File: config.mk
export PLATFORM = ihp-sg13g2
export DESIGN_NAME = branch_resolve_unit
export DESIGN_NICKNAME = d
export VERILOG_FILES = /design/src/rtl/cpu_pkg.sv /design/src/rtl/branch_resolve_unit_sat_counter.sv /design/src/rtl/branch_resolve_unit.sv
export SDC_FILE = /design/constraint.sdc
export NUM_CORES = 1
export LEC_CHECK = 0
export BUFFER_PORTS_ARGS = -buffer_cell sg13g2_buf_2
export CORE_MARGIN = 20
export CORE_UTILIZATION = 53
export CTS_CLUSTER_SIZE = 6
export DETAILED_ROUTE_END_ITERATION = 12
export PLACE_DENSITY = 0.87
export SYNTH_ARGS = -nofsm -noshare
export SYNTH_HDL_FRONTEND = slang
export SYNTH_SLANG_ARGS = --single-unit
File: constraint.sdc
create_clock -name clk -period 2.8 [get_ports clk]
set_input_delay 0.84 -clock clk [delete_from_list [all_inputs] [get_ports clk]]
set_output_delay 0.84 -clock clk [all_outputs]
set_load 0.005 [all_outputs]
File: src/rtl/cpu_pkg.sv
// Shared CPU definitions: branch opcodes, ALU flag positions, branch condition
// decode and the saturating step used by every counter in the branch unit.
package cpu_pkg;

  localparam logic [4:0] BEQ = 5'b10011;
  localparam logic [4:0] BLT = 5'b10100;
  localparam logic [4:0] BGT = 5'b10101;
  localparam logic [4:0] BNE = 5'b10110;

  localparam int FLAG_Z = 1;
  localparam int FLAG_N = 0;

  typedef enum logic [2:0] {
    COND_NONE,
    COND_EQ,
    COND_LT,
    COND_GT,
    COND_NE
  } branch_cond_t;

  function automatic branch_cond_t decode_cond(input logic [4:0] opcode);
    branch_cond_t c;
    case (opcode)
      BEQ:     c = COND_EQ;
      BLT:     c = COND_LT;
      BGT:     c = COND_GT;
      BNE:     c = COND_NE;
      default: c = COND_NONE;
    endcase
    return c;
  endfunction

  function automatic logic cond_taken(input branch_cond_t c, input logic [1:0] flags);
    logic t;
    case (c)
      COND_EQ: t = flags[FLAG_Z];
      COND_LT: t = flags[FLAG_N];
      COND_GT: t = ~flags[FLAG_Z] & ~flags[FLAG_N];
      COND_NE: t = ~flags[FLAG_Z];
      default: t = 1'b0;
    endcase
    return t;
  endfunction

  // One saturating step on a value of up to 32 bits; callers cast to their width.
  function automatic logic [31:0] sat_next(input logic [31:0] val, input logic [31:0] max,
                                           input logic inc, input logic dec);
    logic [31:0] r;
    r = val;
    if (inc && !dec && val != max) r = val + 32'd1;
    else if (dec && !inc && val != 32'd0) r = val - 32'd1;
    return r;
  endfunction

endpackage

File: src/rtl/branch_resolve_unit_sat_counter.sv
// Saturating up/down counter (width up to 32 bits) used for the branch statistics.
module sat_counter
  import cpu_pkg::*;
#(
  parameter int W = 16
) (
  input  logic         clk,
  input  logic         rst,
  input  logic         en,
  input  logic         inc,
  input  logic         dec,
  output logic [W-1:0] count
);

  localparam logic [31:0] MAX = 32'((64'd1 << W) - 64'd1);

  always_ff @(posedge clk or posedge rst) begin
    if (rst) begin
      count <= '0;
    end else if (en) begin
      count <= W'(sat_next(32'(count), MAX, inc, dec));
    end
  end

endmodule

File: src/rtl/branch_resolve_unit.sv
// EX-stage branch resolution with a per-PC saturating-counter predictor,
// registered redirect to the PC mux, wrong-path squash and statistics.
module branch_resolve_unit
  import cpu_pkg::*;
#(
  parameter int PC_W      = 16,
  parameter int BHT_IDX_W = 4,
  parameter int CTR_W     = 2,
  parameter int STAT_W    = 16
) (
  input  logic              clk,
  input  logic              rst,
  input  logic [PC_W-1:0]   lu_pc,
  output logic              lu_taken,
  input  logic              rs_valid,
  input  logic              rs_stall,
  input  logic [4:0]        rs_opcode,
  input  logic [1:0]        rs_flags,
  input  logic [PC_W-1:0]   rs_pc,
  input  logic              rs_pred,
  input  logic [PC_W-1:0]   rs_target,
  input  logic [PC_W-1:0]   rs_fallthru,
  output logic              pc_branch_sel_out,
  output logic              mispredict,
  output logic [PC_W-1:0]   redirect_pc,
  output logic [STAT_W-1:0] branch_cnt,
  output logic [STAT_W-1:0] mispred_cnt,
  output logic              squash
);

  localparam int BHT_DEPTH = 1 << BHT_IDX_W;
  localparam logic [CTR_W-1:0] CTR_INIT = CTR_W'((1 << (CTR_W - 1)) - 1);
  localparam logic [31:0] CTR_MAX = 32'((1 << CTR_W) - 1);

  logic [CTR_W-1:0] bht [BHT_DEPTH];

  branch_cond_t         cond;
  logic                 eff;
  logic                 resolve;
  logic                 taken;
  logic                 mis;
  logic [BHT_IDX_W-1:0] wr_idx;
  logic [BHT_IDX_W-1:0] rd_idx;

  assign rd_idx   = lu_pc[BHT_IDX_W-1:0];
  assign wr_idx   = rs_pc[BHT_IDX_W-1:0];
  assign lu_taken = bht[rd_idx][CTR_W-1];

  assign cond    = decode_cond(rs_opcode);
  assign eff     = rs_valid & ~rs_stall & ~squash;
  assign resolve = eff & (cond != COND_NONE);
  assign taken   = cond_taken(cond, rs_flags);
  assign mis     = resolve & (taken != rs_pred);

  // squash tracks the registered mispredict; since it blocks eff, it self-clears
  // on the next unstalled cycle.
  always_ff @(posedge clk or posedge rst) begin
    if (rst) begin
      pc_branch_sel_out <= 1'b0;
      mispredict        <= 1'b0;
      redirect_pc       <= '0;
      squash            <= 1'b0;
      for (int i = 0; i < BHT_DEPTH; i++) bht[i] <= CTR_INIT;
    end else if (!rs_stall) begin
      pc_branch_sel_out <= resolve & taken;
      mispredict        <= mis;
      squash            <= mis;
      if (mis) redirect_pc <= taken ? rs_target : rs_fallthru;
      if (resolve) bht[wr_idx] <= CTR_W'(sat_next(32'(bht[wr_idx]), CTR_MAX, taken, ~taken));
    end
  end

  sat_counter #(.W(STAT_W)) u_branch_cnt (
    .clk   (clk),
    .rst   (rst),
    .en    (resolve),
    .inc   (1'b1),
    .dec   (1'b0),
    .count (branch_cnt)
  );

  sat_counter #(.W(STAT_W)) u_mispred_cnt (
    .clk   (clk),
    .rst   (rst),
    .en    (mis),
    .inc   (1'b1),
    .dec   (1'b0),
    .count (mispred_cnt)
  );

  logic unused_pc_bits;
  assign unused_pc_bits = ^{lu_pc[PC_W-1:BHT_IDX_W], rs_pc[PC_W-1:BHT_IDX_W]};

endmodule

==> results of run 1 <==
==> how the worst max path moves through the flow <==
stage,start,end,slack [ns],depth (start not counted)
finish,lu_pc[0],lu_taken,0.48,4
detailed placement,rs_pc[0],bht[22],0.31,9
CTS,lu_pc[0],lu_taken,0.47,4
floorplan,rst,bht[0],0.33,1
global placement,rs_pc[0],bht[22],0.39,9
global route,lu_pc[0],lu_taken,0.45,4
==> per-stage QoR <==
step / cells / utilization
final: 503 / 0.6633
after global routing: 503 / 0.6633
after CTS: 503 / 0.6633
after detailed placement: 472 / 0.6286
after global placement: 472 / 0.6286
after floorplan: 361 / -
==> cell usage after synthesis (4+ instances only) <==
library cell / count / share of area
dfrbpq_1: 82 / 0.53
mux2_1: 52 / 0.12
nand2_1: 32 / 0.031
nand3_1: 24 / 0.029
o21ai_1: 22 / 0.026
xnor2_1: 18 / 0.035
inv_1: 16 / 0.012
mux4_1: 14 / 0.071
nor2_1: 14 / 0.013
buf_1: 10 / 0.0096
xor2_1: 9 / 0.017
nor3_1: 8 / 0.0096
nand4_1: 7 / 0.010
and2_1: 6 / 0.0072
nor2b_1: 6 / 0.0072
buf_2: 5 / 0.0060
buf_4: 5 / 0.0096
a21oi_1: 4 / 0.0048
a22oi_1: 4 / 0.0057
nand2b_1: 4 / 0.0048
nor4_1: 4 / 0.0058
==> final cells by class <==
class / count / area share
inverters: 16 / 0.009726
clock inverters: 14 / 0.008511
flip-flops and latches: 82 / 0.4486
repair buffers: 133 / 0.1293
clock buffers: 17 / 0.04377
multi-input cells: 241 / 0.3601
==> cells by family after synthesis <==
kind of cell / synth area share
and+or+nand+nor: 0.1389
DFF: 0.5309
muxes: 0.1952
buffers and inverters: 0.04293
AOI/OAI and AO/OA: 0.04027
xor gates and xnor gates: 0.05180
==> power by group through the flow <==
stage          registers (mW)  logic [mW]  clock network (mW)
2_1_floorplan            1.80       0.150                   0
4_1_cts                  1.79       0.293               0.766
3_3_place_gp             1.80       0.279                   0
6_report                 1.79       0.289               0.752
3_5_place_dp             1.81       0.291                   0
5_1_grt                  1.80       0.316               0.810
==> worst max-delay path: stages <==
cell    delay [ns]
buf_2         0.12
mux4_1        0.25
mux4_1        0.19
buf_2         0.08
==> sequential cells by signal, indices dropped and copies added (netlist names) <==
signal	flops
bht	32
redirect_pc	16
u_branch_cnt.count	16
u_mispred_cnt.count	16
pc_branch_sel_out	1
squash	1
==> per-layer routing <==
metal	up-vias	GRT usage	share of wire
Metal1	1626	-	-
Metal2	1427	0.2089	0.56
Metal3	62	0.1149	0.42
Metal4	0	0	0.026
Metal5	-	0	0
==> results by group, run 1 <==
Run status
  – Status: finished with violations
  – Violations in the final reports: fanout limit

Floorplan
  – Well tap count: 0
  – Core Region: 13500 µm²
  – Std-Cell Rows: 30
  – Initial standard-cell utilization of the core: 0.5605
  – Overall die height: 159.5 µm
  – DIE AREA: 25430 µm²
  – Io pins: 128
  – Die boundary width: 159.5 µm

Drt
  – WL Metal2: 8.047 mm
  – Wire length on Metal4: 373 µm
  – Pre-Repair DR Iteration Count: 4
  – Remaining number of nets flagged by the antenna check after routing: 0
  – Detailed-route vias per instance: 6.193
  – Residual DRC count: 0
  – Total detailed-routing wirelength: about 14 mm
  – Total Metal3 wirelength after detailed routing: 6.059 mm
  – Total vias in the final route: 3115
  – Average wire per standard cell: about 29 µm
  – First DRT Iteration DRCs: 205

Place
  – GPL Wtd Cong: 0.5830
  – Cell area after placement: roughly 8500 µm²
  – Port Buffers: 103
  – Detailed-placement wirelength estimate: 11.65 mm
  – Pre-CTS setup slack: 0.3111 ns

Min path
  – Worst hold path depth: 1
  – Type of the most critical hold path: register to register
  – WHS Endpoint: u_mispred_cnt.count[11]
  – Hold Startpoint: u_mispred_cnt.count[11]

Finish
  – Layout Nets: between 500 and 600
  – Diode insertion count for antenna repair: 0
  – Most frequent cells in the layout: buf_2, dfrbpq_1, mux2_1
  – Filler Cells Inserted: 610
  – Fraction of final layout cells sized beyond drive strength 1: 0.2525
  – Design area: 8954 µm²
  – Area occupied by multi-input gates: 3224 µm²
  – Storage cell area: roughly 4000 µm²
  – Most common cell after layout, fill and taps aside: buf_2
  – Area growth from synthesis to layout: 18.35%

Timing
  – Setup ws final: 0.4785 ns
  – Max-slew violations: 0
  – Aggregate negative setup slack: 0 ns
  – Setup repair after global routing missed its margin: no
  – Transition time at the pin with the least slew margin: between 0.3 and 0.4 ns
  – Max_slew headroom: 0.8627
  – Max-fanout violation count: 1
  – Maximum clock frequency: ~430 MHz
  – Worst hold margin: 0.2882 ns
  – Worst setup skew after layout: ~0.0046 ns
  – Portion of the clock cycle consumed by the worst path in the final layout: 0.8291
  – Endpoints failing hold: 0
  – Time the worst path needs with I/O delays and setup: 2.321 ns
  – Final setup violation count: 0

Logic synthesis
  – Yosys synthesis warning count: 1
  – Number of flip-flops and latches in the synthesized netlist: 82
  – Synthesized instance count: 361
  – Cell area after technology mapping: 7566 µm²
  – Post-synthesis sequential area ratio: 0.5309
  – Most frequently used flop master after synthesis: dfrbpq_1
  – Number of distinct standard cells referenced by the synthesized netlist: 32
  – Mean area per synthesized cell: 20.96 µm²
  – Mapped Nets: 437

GRT
  – Global-route wire length before repair: 22.70 mm
  – Antenna violations before repair: 0
  – Tot GR Track Use: 0.07818
  – Overall overflow remaining after global route: 0
  – Pin count of the biggest net entering global routing: 17
  – Number of global-route vias before repair: 3271

Clocking
  – CTS Buffer Depth: 2
  – Post-CTS setup buffer count: 0
  – Cts repair resizes: 0
  – Htree depth: 4
  – Register clock-pin slew on the reported worst setup and hold paths: 0.03 ns
  – Number of clock sinks: 82
  – Clock tree from TritonCTS: built
  – Number of hold buffers added after CTS: 0
  – Total CTS buffers: 17
  – Cell at the root of the clock tree: buf_4
  – Insertion delay to the later sink of the worst-skew pair: 0.33 ns

Critical path
  – Worst R2R End: u_mispred_cnt.count[7]
  – Worst R2R Path Depth: 7
  – Worst Path Required: 1.96 ns
  – Crit Path Category: primary input to primary output
  – Maximum fanout encountered on the critical timing path: 4
  – Endpoint kind of the worst setup timing path: primary output
  – Start of the worst register-to-register path: squash
  – Critical path data arrival time: 1.48 ns
  – Category of the worst setup path launch point: primary input
  – Register-to-register path setup slack: 1.32 ns

Power
  – Part of the power in registers: 0.633
  – Logic pwr share: 0.102
  – Worst VDD drop: approximately 0.0076 V
  – Int Pwr: 2.348 mW
  – Clock group share of total power: 0.265
  – Overall power consumption: 2.834 mW
  – Power dissipated by switching net loads: 0.4859 mW
  – Sw Ratio: 0.1714
  – Total power per unit cell area: 316.5 nW/µm²
  – Static Leakage: 348.8 nW

Job
  – Max-capacitance violation count: 0
(Power assumes the default switching activity.)
==> run 2, diff against run 1 <==
--- a/config.mk
+++ b/config.mk
@@ -7,10 +7,10 @@
 export LEC_CHECK = 0
 export BUFFER_PORTS_ARGS = -buffer_cell sg13g2_buf_2
 export CORE_MARGIN = 20
-export CORE_UTILIZATION = 53
+export CORE_UTILIZATION = 48
 export CTS_CLUSTER_SIZE = 6
 export DETAILED_ROUTE_END_ITERATION = 12
-export PLACE_DENSITY = 0.87
+export PLACE_DENSITY = 0.83
 export SYNTH_ARGS = -nofsm -noshare
 export SYNTH_HDL_FRONTEND = slang
 export SYNTH_SLANG_ARGS = --single-unit
==> constraint.sdc (replaced) <==
create_clock -name clk -period 1.9 [get_ports clk]
set_input_delay 0.57 -clock clk [delete_from_list [all_inputs] [get_ports clk]]
set_output_delay 0.57 -clock clk [all_outputs]
set_load 0.005 [all_outputs]
==> run 2 against run 1 <==
Compared with the run above: critical endpoint unchanged; the flow still finishes with violations (fanout limit); largest cell class unchanged; worst hold slack is essentially flat; clock skew shrank 0.00063 ns; sequential power grew 47%; register-to-register slack lost 0.89 ns.
==> results by group, run 2 (same netlist as run 1, synthesis figures left out) <==
Place
  – Pre-CTS setup slack: -0.0009255 ns
  – Cell area after placement: 8676 µm²
  – Detailed-placement wirelength estimate: ~12 mm
  – GPL Wtd Cong: between 0.5 and 0.6
  – Port Buffers: 103

Clocking
  – CTS Buffer Depth: 2
  – Register clock-pin slew on the reported worst setup and hold paths: about 0.040 ns
  – Cts repair resizes: 0
  – Post-CTS setup buffer count: 0
  – Htree depth: 4
  – Number of hold buffers added after CTS: 0
  – Total CTS buffers: 17
  – Clock tree from TritonCTS: built
  – Number of clock sinks: between 80 and 90
  – Insertion delay to the later sink of the worst-skew pair: ~0.33 ns
  – Cell at the root of the clock tree: buf_4

Critical path
  – Worst R2R Path Depth: 7
  – Crit Path Category: primary input to primary output
  – Critical path data arrival time: 1.21 ns
  – Worst Path Required: about 1.3 ns
  – Category of the worst setup path launch point: primary input
  – Register-to-register path setup slack: 0.43 ns
  – Maximum fanout encountered on the critical timing path: 4
  – Start of the worst register-to-register path: u_mispred_cnt.count[3]
  – Endpoint kind of the worst setup timing path: primary output
  – Worst R2R End: u_mispred_cnt.count[5]

Min path
  – Type of the most critical hold path: register to register
  – Worst hold path depth: 2
  – Hold Startpoint: bht[10]
  – WHS Endpoint: bht[10]

Finish
  – Design area: 9145 µm²
  – Diode insertion count for antenna repair: 0
  – Area growth from synthesis to layout: 20.86%
  – Fraction of final layout cells sized beyond drive strength 1: 0.2625
  – Final core area utilization: 0.6034
  – Layout Nets: 582
  – Reg with most FFs: bht
  – Filler Cells Inserted: 761
  – Number of flip-flops under the largest register name: 32
  – Most common cell after layout, fill and taps aside: buf_2
  – Most frequent cells in the layout: buf_2, dfrbpq_1, mux2_1

Floorplan
  – Overall die height: roughly 170 µm
  – Std-Cell Rows: 32
  – Well tap count: 0
  – Io pins: around 130
  – DIE AREA: 27410 µm²
  – Initial standard-cell utilization of the core: 0.4993
  – Die boundary width: 165.6 µm
  – Core Region: 15150 µm²

Timing
  – Setup ws final: 0.1179 ns
  – Setup repair after global routing missed its margin: no
  – Time the worst path needs with I/O delays and setup: roughly 1.8 ns
  – Transition time at the pin with the least slew margin: 0.2824 ns
  – Final setup violation count: 0
  – Portion of the clock cycle consumed by the worst path in the final layout: 0.9379
  – Maximum clock frequency: about 560 MHz
  – Max_slew headroom: 0.8874
  – Endpoints failing hold: 0
  – Worst setup skew after layout: 0.003971 ns
  – Aggregate negative setup slack: 0 ns
  – Max-fanout violation count: 1
  – Max-slew violations: 0

GRT
  – Tot GR Track Use: 0.07288
  – Antenna violations before repair: 0
  – Overall overflow remaining after global route: 0
  – Number of global-route vias before repair: 3286
  – Layer with the highest usage after global routing: Metal2
  – Pin count of the biggest net entering global routing: 17
  – Global routing usage on Metal3: 0.1142
  – GR Metal2 Demand/Resource: 0.1851
  – Metal4 track utilization from global routing: 0
  – Global-route wire length before repair: 22.15 mm

Power
  – Static Leakage: 438.9 nW
  – Total power per unit cell area: 458.2 nW/µm²
  – Worst VDD drop: 0.008183 V

Run status
  – Status: finished with violations
  – Violations in the final reports: fanout limit

Drt
  – Pre-Repair DR Iteration Count: 4
  – Detailed-route vias per instance: 5.919
  – Total detailed-routing wirelength: 14.17 mm
  – Average wire per standard cell: 27.36 µm
  – Remaining number of nets flagged by the antenna check after routing: 0
  – First DRT Iteration DRCs: around 130
  – Total vias in the final route: 3066
  – Residual DRC count: 0

Job
  – Max-capacitance violation count: 0
## run 2: critical path: stages
cell and delay [ns]:
buf_2 0.12, mux4_1 0.25, mux4_1 0.19, buf_2 0.08
## run 2: stage by stage
stage	total power [mW]	hold slack, ns	instances
5_1_grt	4.344	0.3072	518
3_3_place_gp	3.086	0.2737	487
2_1_floorplan	2.874	0.2622	361
3_5_place_dp	3.108	0.2797	487
4_1_cts	4.227	0.2901	518
6_report	4.190	0.2881	518
## run 2: layer usage
layer	wire, µm	vias to the layer above
Metal3	6194	59
Metal1	-	1654
Metal2	7651	1353
Metal4	327	0
Metal5	0	-
## run 2: power by group
group | switching, mW | internal (mW)
Clock | 0.457 | 0.656
Combinational | 0.180 | 0.252
Sequential | 0.0825 | 2.56
Total | 0.720 | 3.47
## run 2: how the worst max path moves through the flow
stage	startpoint	to	slack, ns	cells past startpoint
global placement	rs_pc[0]	bht[28]	0.03	9
CTS	lu_pc[0]	lu_taken	0.11	4
global route	lu_pc[0]	lu_taken	0.08	4
detailed placement	rs_pc[0]	bht[22]	-0.0009	9
finish	lu_pc[0]	lu_taken	0.12	4
floorplan	rs_pc[0]	bht[17]	0.09	10
## run 2: cell type report
class                           count  area, µm²  share of cell area
Clock buffer                       17      391.9             0.04286
Clock inverter                     14      76.20            0.008333
Inverter                           16      88.91            0.009722
Multi-Input combinational cell    241       3224              0.3526
Sequential cell                    82       4017              0.4393
Timing Repair Buffer              148       1346              0.1472
==> run 3, diff against run 2 <==
--- a/config.mk
+++ b/config.mk
@@ -6,11 +6,13 @@
 export NUM_CORES = 1
 export LEC_CHECK = 0
 export BUFFER_PORTS_ARGS = -buffer_cell sg13g2_buf_2
+export CELL_PAD_IN_SITES_DETAIL_PLACEMENT = 1
+export CELL_PAD_IN_SITES_GLOBAL_PLACEMENT = 2
 export CORE_MARGIN = 20
-export CORE_UTILIZATION = 48
+export CORE_UTILIZATION = 33
 export CTS_CLUSTER_SIZE = 6
 export DETAILED_ROUTE_END_ITERATION = 12
-export PLACE_DENSITY = 0.83
+export PLACE_DENSITY = 0.84
 export SYNTH_ARGS = -nofsm -noshare
 export SYNTH_HDL_FRONTEND = slang
 export SYNTH_SLANG_ARGS = --single-unit
==> run 3 against run 2 <==
Compared with the run above: critical endpoint unchanged; via count increased by 2.9%; non-clock buffer count increased by 19; count of clock-buffer cells in the layout is the same; the run still ends with fanout limit unresolved; clock skew up 0.0012 ns.
==> results by group, run 3 (same netlist as run 1, synthesis figures left out) <==
Drt
  – Wire length on Metal4: 156 µm
  – Remaining number of nets flagged by the antenna check after routing: 0
  – Total detailed-routing wirelength: 16.45 mm
  – Total Metal3 wirelength after detailed routing: 7.215 mm
  – WL Metal2: 9.079 mm
  – Average wire per standard cell: 30.64 µm
  – Detailed-route vias per instance: 5.877
  – Pre-Repair DR Iteration Count: 4
  – First DRT Iteration DRCs: 132
  – Residual DRC count: 0
  – Total vias in the final route: 3156

Power
  – Worst VDD drop: around 0.006 V
  – Power dissipated by switching net loads: 0.8416 mW
  – Clock group share of total power: 0.375
  – Part of the power in registers: 0.535
  – Logic pwr share: 0.089
  – Sw Ratio: 0.1703
  – Overall power consumption: 4.942 mW
  – Total power per unit cell area: 507.8 nW/µm²
  – Static Leakage: 804.5 nW
  – Int Pwr: 4.100 mW

GRT
  – Antenna violations before repair: 0
  – Tot GR Track Use: 0.06213
  – Number of global-route vias before repair: approximately 3500
  – Global-route wire length before repair: 25.18 mm
  – Overall overflow remaining after global route: 0
  – Pin count of the biggest net entering global routing: 17

Finish
  – Most frequent cells in the layout: buf_2, dfrbpq_1, mux2_1
  – Reg with most FFs: bht
  – Final core area utilization: 0.4366
  – Most common cell after layout, fill and taps aside: buf_2
  – Number of flip-flops under the largest register name: 32
  – Filler Cells Inserted: 1486
  – Design area: 9732 µm²
  – Layout Nets: 601
  – Count of non-filler cells in the finished layout: between 500 and 600
  – Fraction of final layout cells sized beyond drive strength 1: 0.2700
  – Diode insertion count for antenna repair: 0
  – Area growth from synthesis to layout: 28.63%

Critical path
  – Crit-path leading delay family: multiplexers
  – Register-to-register path setup slack: 0.39 ns
  – Critical path data arrival time: 1.21 ns
  – Worst Path Required: between 1 and 1.5 ns
  – Critical path buffer and inverter count: 2
  – Crit Path Category: primary input to primary output
  – Worst setup path start: lu_pc[0]
  – Start of the worst register-to-register path: u_mispred_cnt.count[3]
  – Slowest stage delay, CP: 0.25 ns
  – Critical Path Slowest Stage Cell: mux4_1
  – Worst-path cell chain: buf_2 > mux4_1 > mux4_1 > buf_2
  – Maximum fanout encountered on the critical timing path: 4
  – Endpoint kind of the worst setup timing path: primary output
  – Category of the worst setup path launch point: primary input

Place
  – Pre-CTS setup slack: -0.03506 ns
  – Detailed-placement wirelength estimate: 13.38 mm
  – Port Buffers: 103
  – Cell area after placement: slightly below 9000 µm²
  – Cell Count Post-Placement: roughly 510
  – GPL Wtd Cong: 0.5782

Timing
  – Portion of the clock cycle consumed by the worst path in the final layout: 0.9369
  – Worst setup skew after layout: 0.005158 ns
  – Aggregate negative setup slack: 0 ns
  – Max_slew headroom: 0.8760
  – Endpoints failing hold: 0
  – Worst hold margin: between 0.2 and 0.3 ns
  – Max-slew violations: 0
  – Setup ws final: 0.1199 ns
  – Max-fanout violation count: 1
  – Transition time at the pin with the least slew margin: just over 0.3 ns
  – Maximum clock frequency: 561.8 MHz
  – Time the worst path needs with I/O delays and setup: 1.780 ns
  – Final setup violation count: 0
  – Setup repair after global routing missed its margin: no

Clocking
  – Cell at the root of the clock tree: buf_8
  – CTS Buffer Depth: 2
  – Total CTS buffers: 17
  – Register clock-pin slew on the reported worst setup and hold paths: about 0.03 ns
  – Cts repair resizes: 0
  – Htree depth: 4
  – Post-CTS setup buffer count: 0
  – Insertion delay to the later sink of the worst-skew pair: 0.29 ns
  – Number of clock sinks: 82
  – Clock tree from TritonCTS: built
  – Number of hold buffers added after CTS: 0

Floorplan
  – Well tap count: 0
  – Initial standard-cell utilization of the core: 0.3394
  – Core Region: 22290 µm²
  – Die boundary width: 191.4 µm
  – Io pins: 128
  – DIE AREA: approximately 37000 µm²
  – Std-Cell Rows: 39
  – Overall die height: 191.4 µm

Run status
  – Status: finished with violations
  – Violations in the final reports: fanout limit

Min path
  – Type of the most critical hold path: register to register
  – Hold Startpoint: u_branch_cnt.count[4]

Job
  – Max-capacitance violation count: 0
## run 3: cell type report
class / instances / area [µm²] / share of cell area
inverter: 16 / 88.91 / 0.009135
clock buffer: 17 / 749.3 / 0.07699
timing repair buffer: 167 / 1577 / 0.1620
clock inverter: 14 / 76.20 / 0.007830
multi-input combinational: 241 / 3224 / 0.3313
sequential: 82 / 4017 / 0.4128
## run 3: final timing paths
| kind | endpoint | cells after the start |
|---|---|---|
| setup / recovery | lu_taken | 4 |
| hold / removal | u_branch_cnt.count[4] | 1 |
| setup reg to reg | u_mispred_cnt.count[3] | 7 |
| hold reg to reg | u_branch_cnt.count[4] | 1 |
| max in group asynchronous | u_branch_cnt.count[2] | 4 |
| min in group asynchronous | bht[12] | 2 |
## run 3: per-layer routing
layer / track usage / up-vias / part of all wire
Metal5: 0 / - / 0
Metal4: 0.0008605 / 0 / 0.0095
Metal3: 0.09625 / 27 / 0.44
Metal2: 0.1587 / 1433 / 0.55
Metal1: - / 1696 / -
## run 3: power groups by stage
| stage | Sequential [mW] | Clock [mW] | Combinational [mW] |
|---|---|---|---|
| global placement | 2.66 | 0 | 0.436 |
| detailed placement | 2.67 | 0 | 0.451 |
| global route | 2.67 | 1.96 | 0.484 |
| finish | 2.65 | 1.85 | 0.442 |
| CTS | 2.65 | 1.89 | 0.452 |
| floorplan | 2.65 | 0 | 0.221 |
